## src/rtl/alu_sched.sv

```systemverilog
// alu_sched: round-robin sequencer in front of the shared ALU datapath.
// Two requesters issue operations. Exactly one operation is in flight at a time.
// Ops 000..110 complete in a single EXEC cycle. Op 111 (mod) launches the
// multi-cycle mod unit with alu_start and waits for alu_done.
// Each result is returned on one tagged response channel.
//
// Optional feature: define ALU_SCHED_TIMEOUT_EN to add a WAIT_MOD watchdog.
// After MOD_TIMEOUT cycles without alu_done, the op is answered with
// rsp_err=1 and rsp_data=0.
//
// Ports:
//   clk, reset                  rising-edge clock, synchronous active-low reset
//   reqN_valid/ready/a/b/op     requester N handshake and operands (ready is combinational)
//   rsp_valid/ready/id/data/err tagged response channel
//   alu_a/alu_b/alu_s           registered ALU operands and select
//   alu_start                   one-cycle mod launch pulse
//   alu_result, alu_done        ALU/mod result and mod completion flag
module alu_sched #(
  parameter int unsigned WIDTH       = 32,
  parameter int unsigned MOD_TIMEOUT = 64
) (
  input  logic             clk,
  input  logic             reset,
  input  logic             req0_valid,
  output logic             req0_ready,
  input  logic [WIDTH-1:0] req0_a,
  input  logic [WIDTH-1:0] req0_b,
  input  logic [2:0]       req0_op,
  input  logic             req1_valid,
  output logic             req1_ready,
  input  logic [WIDTH-1:0] req1_a,
  input  logic [WIDTH-1:0] req1_b,
  input  logic [2:0]       req1_op,
  output logic             rsp_valid,
  input  logic             rsp_ready,
  output logic             rsp_id,
  output logic [WIDTH-1:0] rsp_data,
  output logic             rsp_err,
  output logic [WIDTH-1:0] alu_a,
  output logic [WIDTH-1:0] alu_b,
  output logic [2:0]       alu_s,
  output logic             alu_start,
  input  logic [WIDTH-1:0] alu_result,
  input  logic             alu_done
);

  localparam logic [2:0] OP_MOD = 3'b111;

  typedef enum logic [2:0] {IDLE, EXEC, START, WAIT_MOD, RESP} state_t;

  state_t state;
  logic   last_grant;
  logic   sel_c;
  logic   accept_c;
  logic   is_mod_c;

`ifdef ALU_SCHED_TIMEOUT_EN
  localparam int unsigned CNT_W = $clog2(MOD_TIMEOUT + 1);
  logic [CNT_W-1:0] wd_cnt;
`else
  localparam int unsigned unused_mod_timeout = MOD_TIMEOUT;
`endif

  // Round-robin pick: a lone valid wins; on contention the one not served last.
  always_comb begin
    sel_c = 1'b0;
    if (req0_valid && req1_valid) sel_c = ~last_grant;
    else if (req1_valid)          sel_c = 1'b1;
  end

  // Grant only while idle and out of reset, so ready reads 0 during reset.
  assign req0_ready = (state == IDLE) && reset && req0_valid && !sel_c;
  assign req1_ready = (state == IDLE) && reset && req1_valid &&  sel_c;
  assign accept_c   = req0_ready || req1_ready;
  assign is_mod_c   = (sel_c ? req1_op : req0_op) == OP_MOD;

  // Sequencer state, operand latches and response registers.
  always_ff @(posedge clk) begin
    if (!reset) begin
      state      <= IDLE;
      last_grant <= 1'b1;
      rsp_valid  <= 1'b0;
      rsp_id     <= 1'b0;
      rsp_data   <= '0;
      rsp_err    <= 1'b0;
      alu_a      <= '0;
      alu_b      <= '0;
      alu_s      <= 3'b000;
      alu_start  <= 1'b0;
`ifdef ALU_SCHED_TIMEOUT_EN
      wd_cnt     <= '0;
`endif
    end else begin
      alu_start <= 1'b0;
      case (state)
        IDLE: begin
          if (accept_c) begin
            alu_a      <= sel_c ? req1_a  : req0_a;
            alu_b      <= sel_c ? req1_b  : req0_b;
            alu_s      <= sel_c ? req1_op : req0_op;
            rsp_id     <= sel_c;
            last_grant <= sel_c;
            alu_start  <= is_mod_c;
            state      <= is_mod_c ? START : EXEC;
          end
        end
        EXEC: begin
          rsp_data  <= alu_result;
          rsp_err   <= 1'b0;
          rsp_valid <= 1'b1;
          state     <= RESP;
        end
        START: begin
`ifdef ALU_SCHED_TIMEOUT_EN
          wd_cnt <= '0;
`endif
          state <= WAIT_MOD;
        end
        WAIT_MOD: begin
          // Completion takes priority over a coincident timeout.
          if (alu_done) begin
            rsp_data  <= alu_result;
            rsp_err   <= 1'b0;
            rsp_valid <= 1'b1;
            state     <= RESP;
          end
`ifdef ALU_SCHED_TIMEOUT_EN
          else if (wd_cnt == CNT_W'(MOD_TIMEOUT - 1)) begin
            rsp_data  <= '0;
            rsp_err   <= 1'b1;
            rsp_valid <= 1'b1;
            state     <= RESP;
          end else begin
            wd_cnt <= wd_cnt + CNT_W'(1);
          end
`endif
        end
        RESP: begin
          if (rsp_ready) begin
            rsp_valid <= 1'b0;
            state     <= IDLE;
          end
        end
        default: state <= IDLE;
      endcase
    end
  end

endmodule

```

## config.mk

```make
export PLATFORM = ihp-sg13g2
export DESIGN_NAME = alu_sched
export DESIGN_NICKNAME = d
export VERILOG_FILES = /design/src/rtl/alu_sched.sv
export SDC_FILE = /design/constraint.sdc
export NUM_CORES = 1
export LEC_CHECK = 0
export BUFFER_PORTS_ARGS = -buffer_cell sg13g2_buf_2
export CORE_MARGIN = 30
export CORE_UTILIZATION = 53
export DETAILED_ROUTE_END_ITERATION = 10
export HOLD_SLACK_MARGIN = 0.02
export PLACE_DENSITY = 0.95
export SETUP_SLACK_MARGIN = 0.5
export SLEW_MARGIN = 30
export SYNTH_ARGS = -nofsm -noshare
export SYNTH_HDL_FRONTEND = slang
export SYNTH_SLANG_ARGS = --single-unit
export TNS_END_PERCENT = 20
```

## constraint.sdc

```tcl
create_clock -name clk -period 1.75 [get_ports clk]
set_clock_uncertainty 0.2 [all_clocks]
set_input_delay 0.2625 -clock clk [delete_from_list [all_inputs] [get_ports clk]]
set_output_delay 0.2625 -clock clk [all_outputs]
set_load 0.005 [all_outputs]
```

After elaboration in Yosys (flattened, before gate mapping). Index checks and enable logic that the tools add are counted.

Multipliers: 0. Bitwise operators: 1. Add/subtract/negate cells: 0. Shift-type cells: 0. Order comparisons: 0. Reduce and logical (&&, ||, !) cells: 16. Divide/modulo/power cells: 0. Multiplexer cells: 17. Eq/ne operators: 8.

Operators by type and width (number): 32-bit 2-to-1 mux (3); 32-bit one-hot mux with 2 select lines (1); 3-bit one-hot mux with 5 select lines (1); 3-bit 2-to-1 mux (4); 3-bit AND reduction (3); 3-bit by 2-bit == test with 1-bit output, second input constant (2); 3-bit == test, second input constant (2); 1-bit logical AND (6); 2-bit inequality test, second input constant (3); 1-bit 2-to-1 mux (5); 2-bit AND reduction (2); 3-bit by 1-bit == test with 1-bit output, second input constant (1); 3-bit zero test (1); 1-bit one-hot mux with 3 select lines (1); 3-bit nonzero test (1); 2-bit 2-to-1 mux (1); 1-bit one-hot mux with 2 select lines (1); 2-bit nonzero test (1); 1-bit zero test (1); 1-bit logical OR (1); 1-bit NOT (1).

Input port bits: 172. Bits in registers: 107. RAM bits: 0. Latch bits: 0. ROM bits: 0. Memories: 0. Output and inout bits: 105.

Longest topological paths before layout.
Depth in word-level cells: 7. Gate-level depth with buffers: 8.

Worst setup path after synthesis. Ideal clock, no wire load.

Path type: input to output. From: input port req0_valid. To: output port req1_ready. Data arrival time: 0.752 ns. Setup slack: 0.535 ns. Data required time: 1.287 ns. Cell stages on the path: 7. Buffers on the path: 4. Cells stage by stage: nand2_1 -> buf_4 -> nand2_1 -> buf_4 -> buf_8 -> buf_8 -> nor2_1.

Word-level cells in the longest chain between the ends: 3.

RTL lines: from (decl) (RTL line 24) `input logic req0_valid,`; 1-bit logical AND (RTL line 67) `if (req0_valid && req1_valid) sel_c = ~last_grant;`; 1-bit 2-to-1 mux (RTL line 67); 1-bit logical AND (RTL line 73) `assign req1_ready = (state == IDLE) && reset && req1_valid && sel_c;`; to (decl) (RTL line 30) `output logic req1_ready,`.

Every way passes these cells.

Final worst setup path.
From: register state[0]. To: register alu_b[14].

Word-level cells in the longest chain between the ends: 6.

RTL lines: from (decl) (RTL line 51) `state_t state;`; from (signal assigned) (RTL line 104) `state <= is_mod_c ? START : EXEC;`; 3-bit zero test * (RTL line 72, 73, 95); 1-bit logical AND (RTL line 72, 73); 1-bit logical AND, on equally long branches (2 in a row) (RTL line 72, 73); 1-bit logical OR (RTL line 74) `assign accept_c = req0_ready || req1_ready;`; 2-bit AND reduction (no line) *; to (signal assigned) (RTL line 99) `alu_b <= sel_c ? req1_b : req0_b;`; to (decl) (RTL line 40) `output logic [WIDTH-1:0] alu_b,`.

Mark *: on every way between the ends. The rest lies on a longest branch, timed or not. A chain may end at the register's enable or synchronous reset.

==> flow_results.org <==
** Timing
- Endpoints failing setup :: 0
- The number of max-fanout violations in the final report is 1.
- In this run the tightest slew margin relative to its limit is 0.918.
- Subtracting the final worst setup slack from the clock period gives 1.41 ns.
- Setup repair after global routing could not meet its margin everywhere.
- Of the available clock period, the critical path in the final layout requires 0.805.
- Adding up every negative setup slack in the final design gives 0 ns.
- Final Hold Viols :: 0
- Number of pins exceeding their max-slew limit in the final report :: 0
- Derived from the worst setup path, the maximum achievable clock frequency is 710 MHz.
- At the pin with the least slew margin, the transition time is 0.205 ns.

** Final layout
- Total of fill cells in the finished design :: 563
- Layout Cells excl Fill :: 1142
- Share of layout cells above drive strength 1 :: 0.371
- Final core area utilization :: 0.852
- At the end of the flow, the number of nets in the layout was 1310.
- The repair_antennas step left the layout with diodes totalling 0.
- Area Overhead vs Synth :: 59.7%
- The finished cells cover approximately 17000 um2.

** Routing
- Routed WL :: between 40000 and 50000 um
- The routed layout has 6976 vias.
- Wirelength per Cell :: 35.6 um
- Wire segments on Metal3 add up to between 15000 and 20000 um in the final route.
- Once detail routing completed, the nets flagged for antenna violations numbered 0.
- Metal4 Wirelength :: 3310 um
- In the routed layout, each cell is associated on average with a via count of 6.11.
- Post-route Metal2 wirelength :: 20700 um
- DRC Markers :: 0
- Number of design-rule violations left by the first detailed-router iteration :: just under 800
- First-pass detailed-route iteration total :: 6

** Floorplanning
- Core area :: 19600 um2
- For this floorplan the total number of well-tap instances is 0.
- The die is 201 um tall.
- Area enclosed by the die boundary :: 40200 um2
- Top-Level Pins :: 277
- The initial utilization of the core area, before any placement, comes to 0.534.
- In this run the horizontal extent of the chip is about 200 um.
- After floorplanning, the core was divided into 37 placement rows.

** Setup path
- Maximum fanout encountered on the critical timing path :: 7
- Setup slack of the worst register-to-register path :: 0.34 ns
- The worst setup path is of the flop to flop kind.
- Worst Path Arrival :: 1.38 ns
- Endpoint type of the worst setup path :: flop
- Required time of the worst setup path :: between 1.5 and 2 ns
- Element type at the critical path start :: flop

** Synth
- Syn Inst Count :: 570
- For this run, the number of Yosys warnings is 1.
- The netlist uses 30 different library cells.
- After synthesis the cells add up to 10500 um2.
- After synthesis, the cell types taking the most area are dfrbpq_1 50%, a21oi_1 9.4%, and3_1 8.1%, a21oi_2 7.9%, o21ai_1 6.3%.
- Average footprint of a synthesized cell :: around 18 um2
- Ranked by instance count, the synthesized netlist is headed by 108 x a21oi_1, 106 x dfrbpq_1, 73 x o21ai_1.
- The share of the Yosys chip area taken by registers is 0.496.
- Counting flops and latches in the post-synthesis netlist gives 106.
- Share of the synthesized area in the top cell type :: 0.496
- Library cell with the highest instance count after synthesis :: a21oi_1
- Primary flip-flop cell chosen by synthesis mapping :: dfrbpq_1
- Of all cell types, the one taking the most synthesized area is dfrbpq_1.

** Clock network
- After clock tree synthesis, the clock-pin slew on the worst setup and hold paths is 0.03 ns.
- Clock tree synthesis found a total of 106 sinks.
- The cell sitting at the root of the clock tree is a buf_8.
- The H-tree was split into 4 levels.
- In this run, CTS created clock tree buffers numbering 17.
- TritonCTS built the clock tree.
- The clock passes through at most 2 buffers.
- Clock latency at the later pin of the worst-skew pair :: a little under 0.3 ns

** Power
- Dividing total power by cell area gives a power density of 439 nW/um2.
- Across the VDD grid, the largest voltage drop is about 14000 uV.
- Leakage :: about 380 nW

** Place
- Once placement finished, the instance area stood at 13400 um2.
- Detail Placement HPWL :: 24900 um
- At the end of routability-driven placement, the weighted congestion stood at ~0.63.
- Count of placed standard cells including taps :: 982
- Count of port buffers added during placement :: about 280

** Status
- The run finished, with violations left.
- Failing checks :: fanout limit

** Global route
- Global routing usage summed across all routing layers :: 0.122
- Largest net degree at the start of global routing :: 17
- Total congestion overflow :: 0
- The first global-routing pass estimated approximately 53000 um of wire.
- Number of antenna violations at the first check in global routing :: 0
- The number of global-route vias before repair was 6449.

** Run
- Max Cap Viol :: 0

** Min path
- Type of the most critical hold path :: primary input to flop
-- final timing paths --
path	startpoint	to	cells after the start
max	state[0]	alu_b[14]	8
min	req1_b[1]	alu_b[1]	4
max reg2reg	state[0]	alu_b[14]	8
min reg2reg	rsp_data[25]	rsp_data[25]	2
-- where the power goes --
part	internal, mW	switching (mW)
clock network	1.38	0.738
registers	3.60	0.105
logic	0.786	0.721
-- registers in the layout, summed over array words and instances, names as in the netlist --
signal and flops:
alu_a 32, alu_b 32, alu_s 3, alu_start 1
last_grant 1, rsp_data 32, rsp_id 1, rsp_valid 1
state 3
-- layer usage --
metal / GRT usage / share of wire
Metal2: 0.317 / 0.51
Metal3: 0.175 / 0.41
Metal4: 0.0123 / 0.081
Metal5: 0 / 0.00027
-- cells by family (layout without fill, tap and decap cells) --
kind of cell | count (synthesis) | after routing | share of synthesized area
AO/OA/AOI/OAI | 241 | 241 | 0.239
AND/OR/NAND/NOR | 157 | 157 | 0.154
buffers and inverters | 63 | 530 | 0.107
other | 2 | 107 | 0.00139
multiplexers | 1 | 1 | 0.00173
flip-flops | 106 | 106 | 0.496
-- critical path, cell delays in order (launching register included) --
cell and delay, ns:
dfrbpq_2 0.19, or2_1 0.13, nor4_2 0.14, buf_2 0.13
buf_8 0.11, buf_16 0.08, buf_1 0.10, o21ai_1 0.12
a21oi_2 0.09
-- repair_timing --
item                                    CTS  global route
gates cloned                              0             0
endpoints found under the hold margin    95             2
resized for setup                        54            57
hold buffers                             96             2
pin swaps                                 5            12
setup buffers                            22            17
endpoints found under the setup margin   76           102
-- stage by stage --
step	hold WS [ns]	setup WS (ns)	power [mW]
6_report	0.0449	0.342	7.33
3_5_place_dp	0.0955	0.199	4.73
2_1_floorplan	0.0848	0.535	4.38
3_3_place_gp	0.0919	0.235	4.69
5_1_grt	0.0379	0.261	7.55
4_1_cts	0.0207	0.398	7.07
-- cell usage in the layout (no fill, tap or decap), types with 2 or more instances in the layout --
cell type and count:
buf_2 295, tiehi 106, a21oi_1 103, dfrbpq_1 102
dlygate4sd3_1 98, buf_1 79, o21ai_1 73, and3_1 66
a21oi_2 62, nand2b_1 33, nand2_1 31, buf_16 24
buf_8 19, inv_1 8, nand2_2 7, nor2_1 5
buf_4 5, dfrbpq_2 4, nand3_1 3, nor3_2 2
a22oi_1 2
-- area by class of cell --
class | count | area, um2 | area share
repair buffers | 503 | 5710 | 0.342
flip-flops and latches | 106 | 5200 | 0.311
multi-input cells | 399 | 4210 | 0.252
tie cells | 107 | 777 | 0.0465
clock buffers | 17 | 749 | 0.0448
inverters | 4 | 36.3 | 0.00217
clock inverters | 6 | 32.7 | 0.00195
Power figures use the tool's default switching activity.
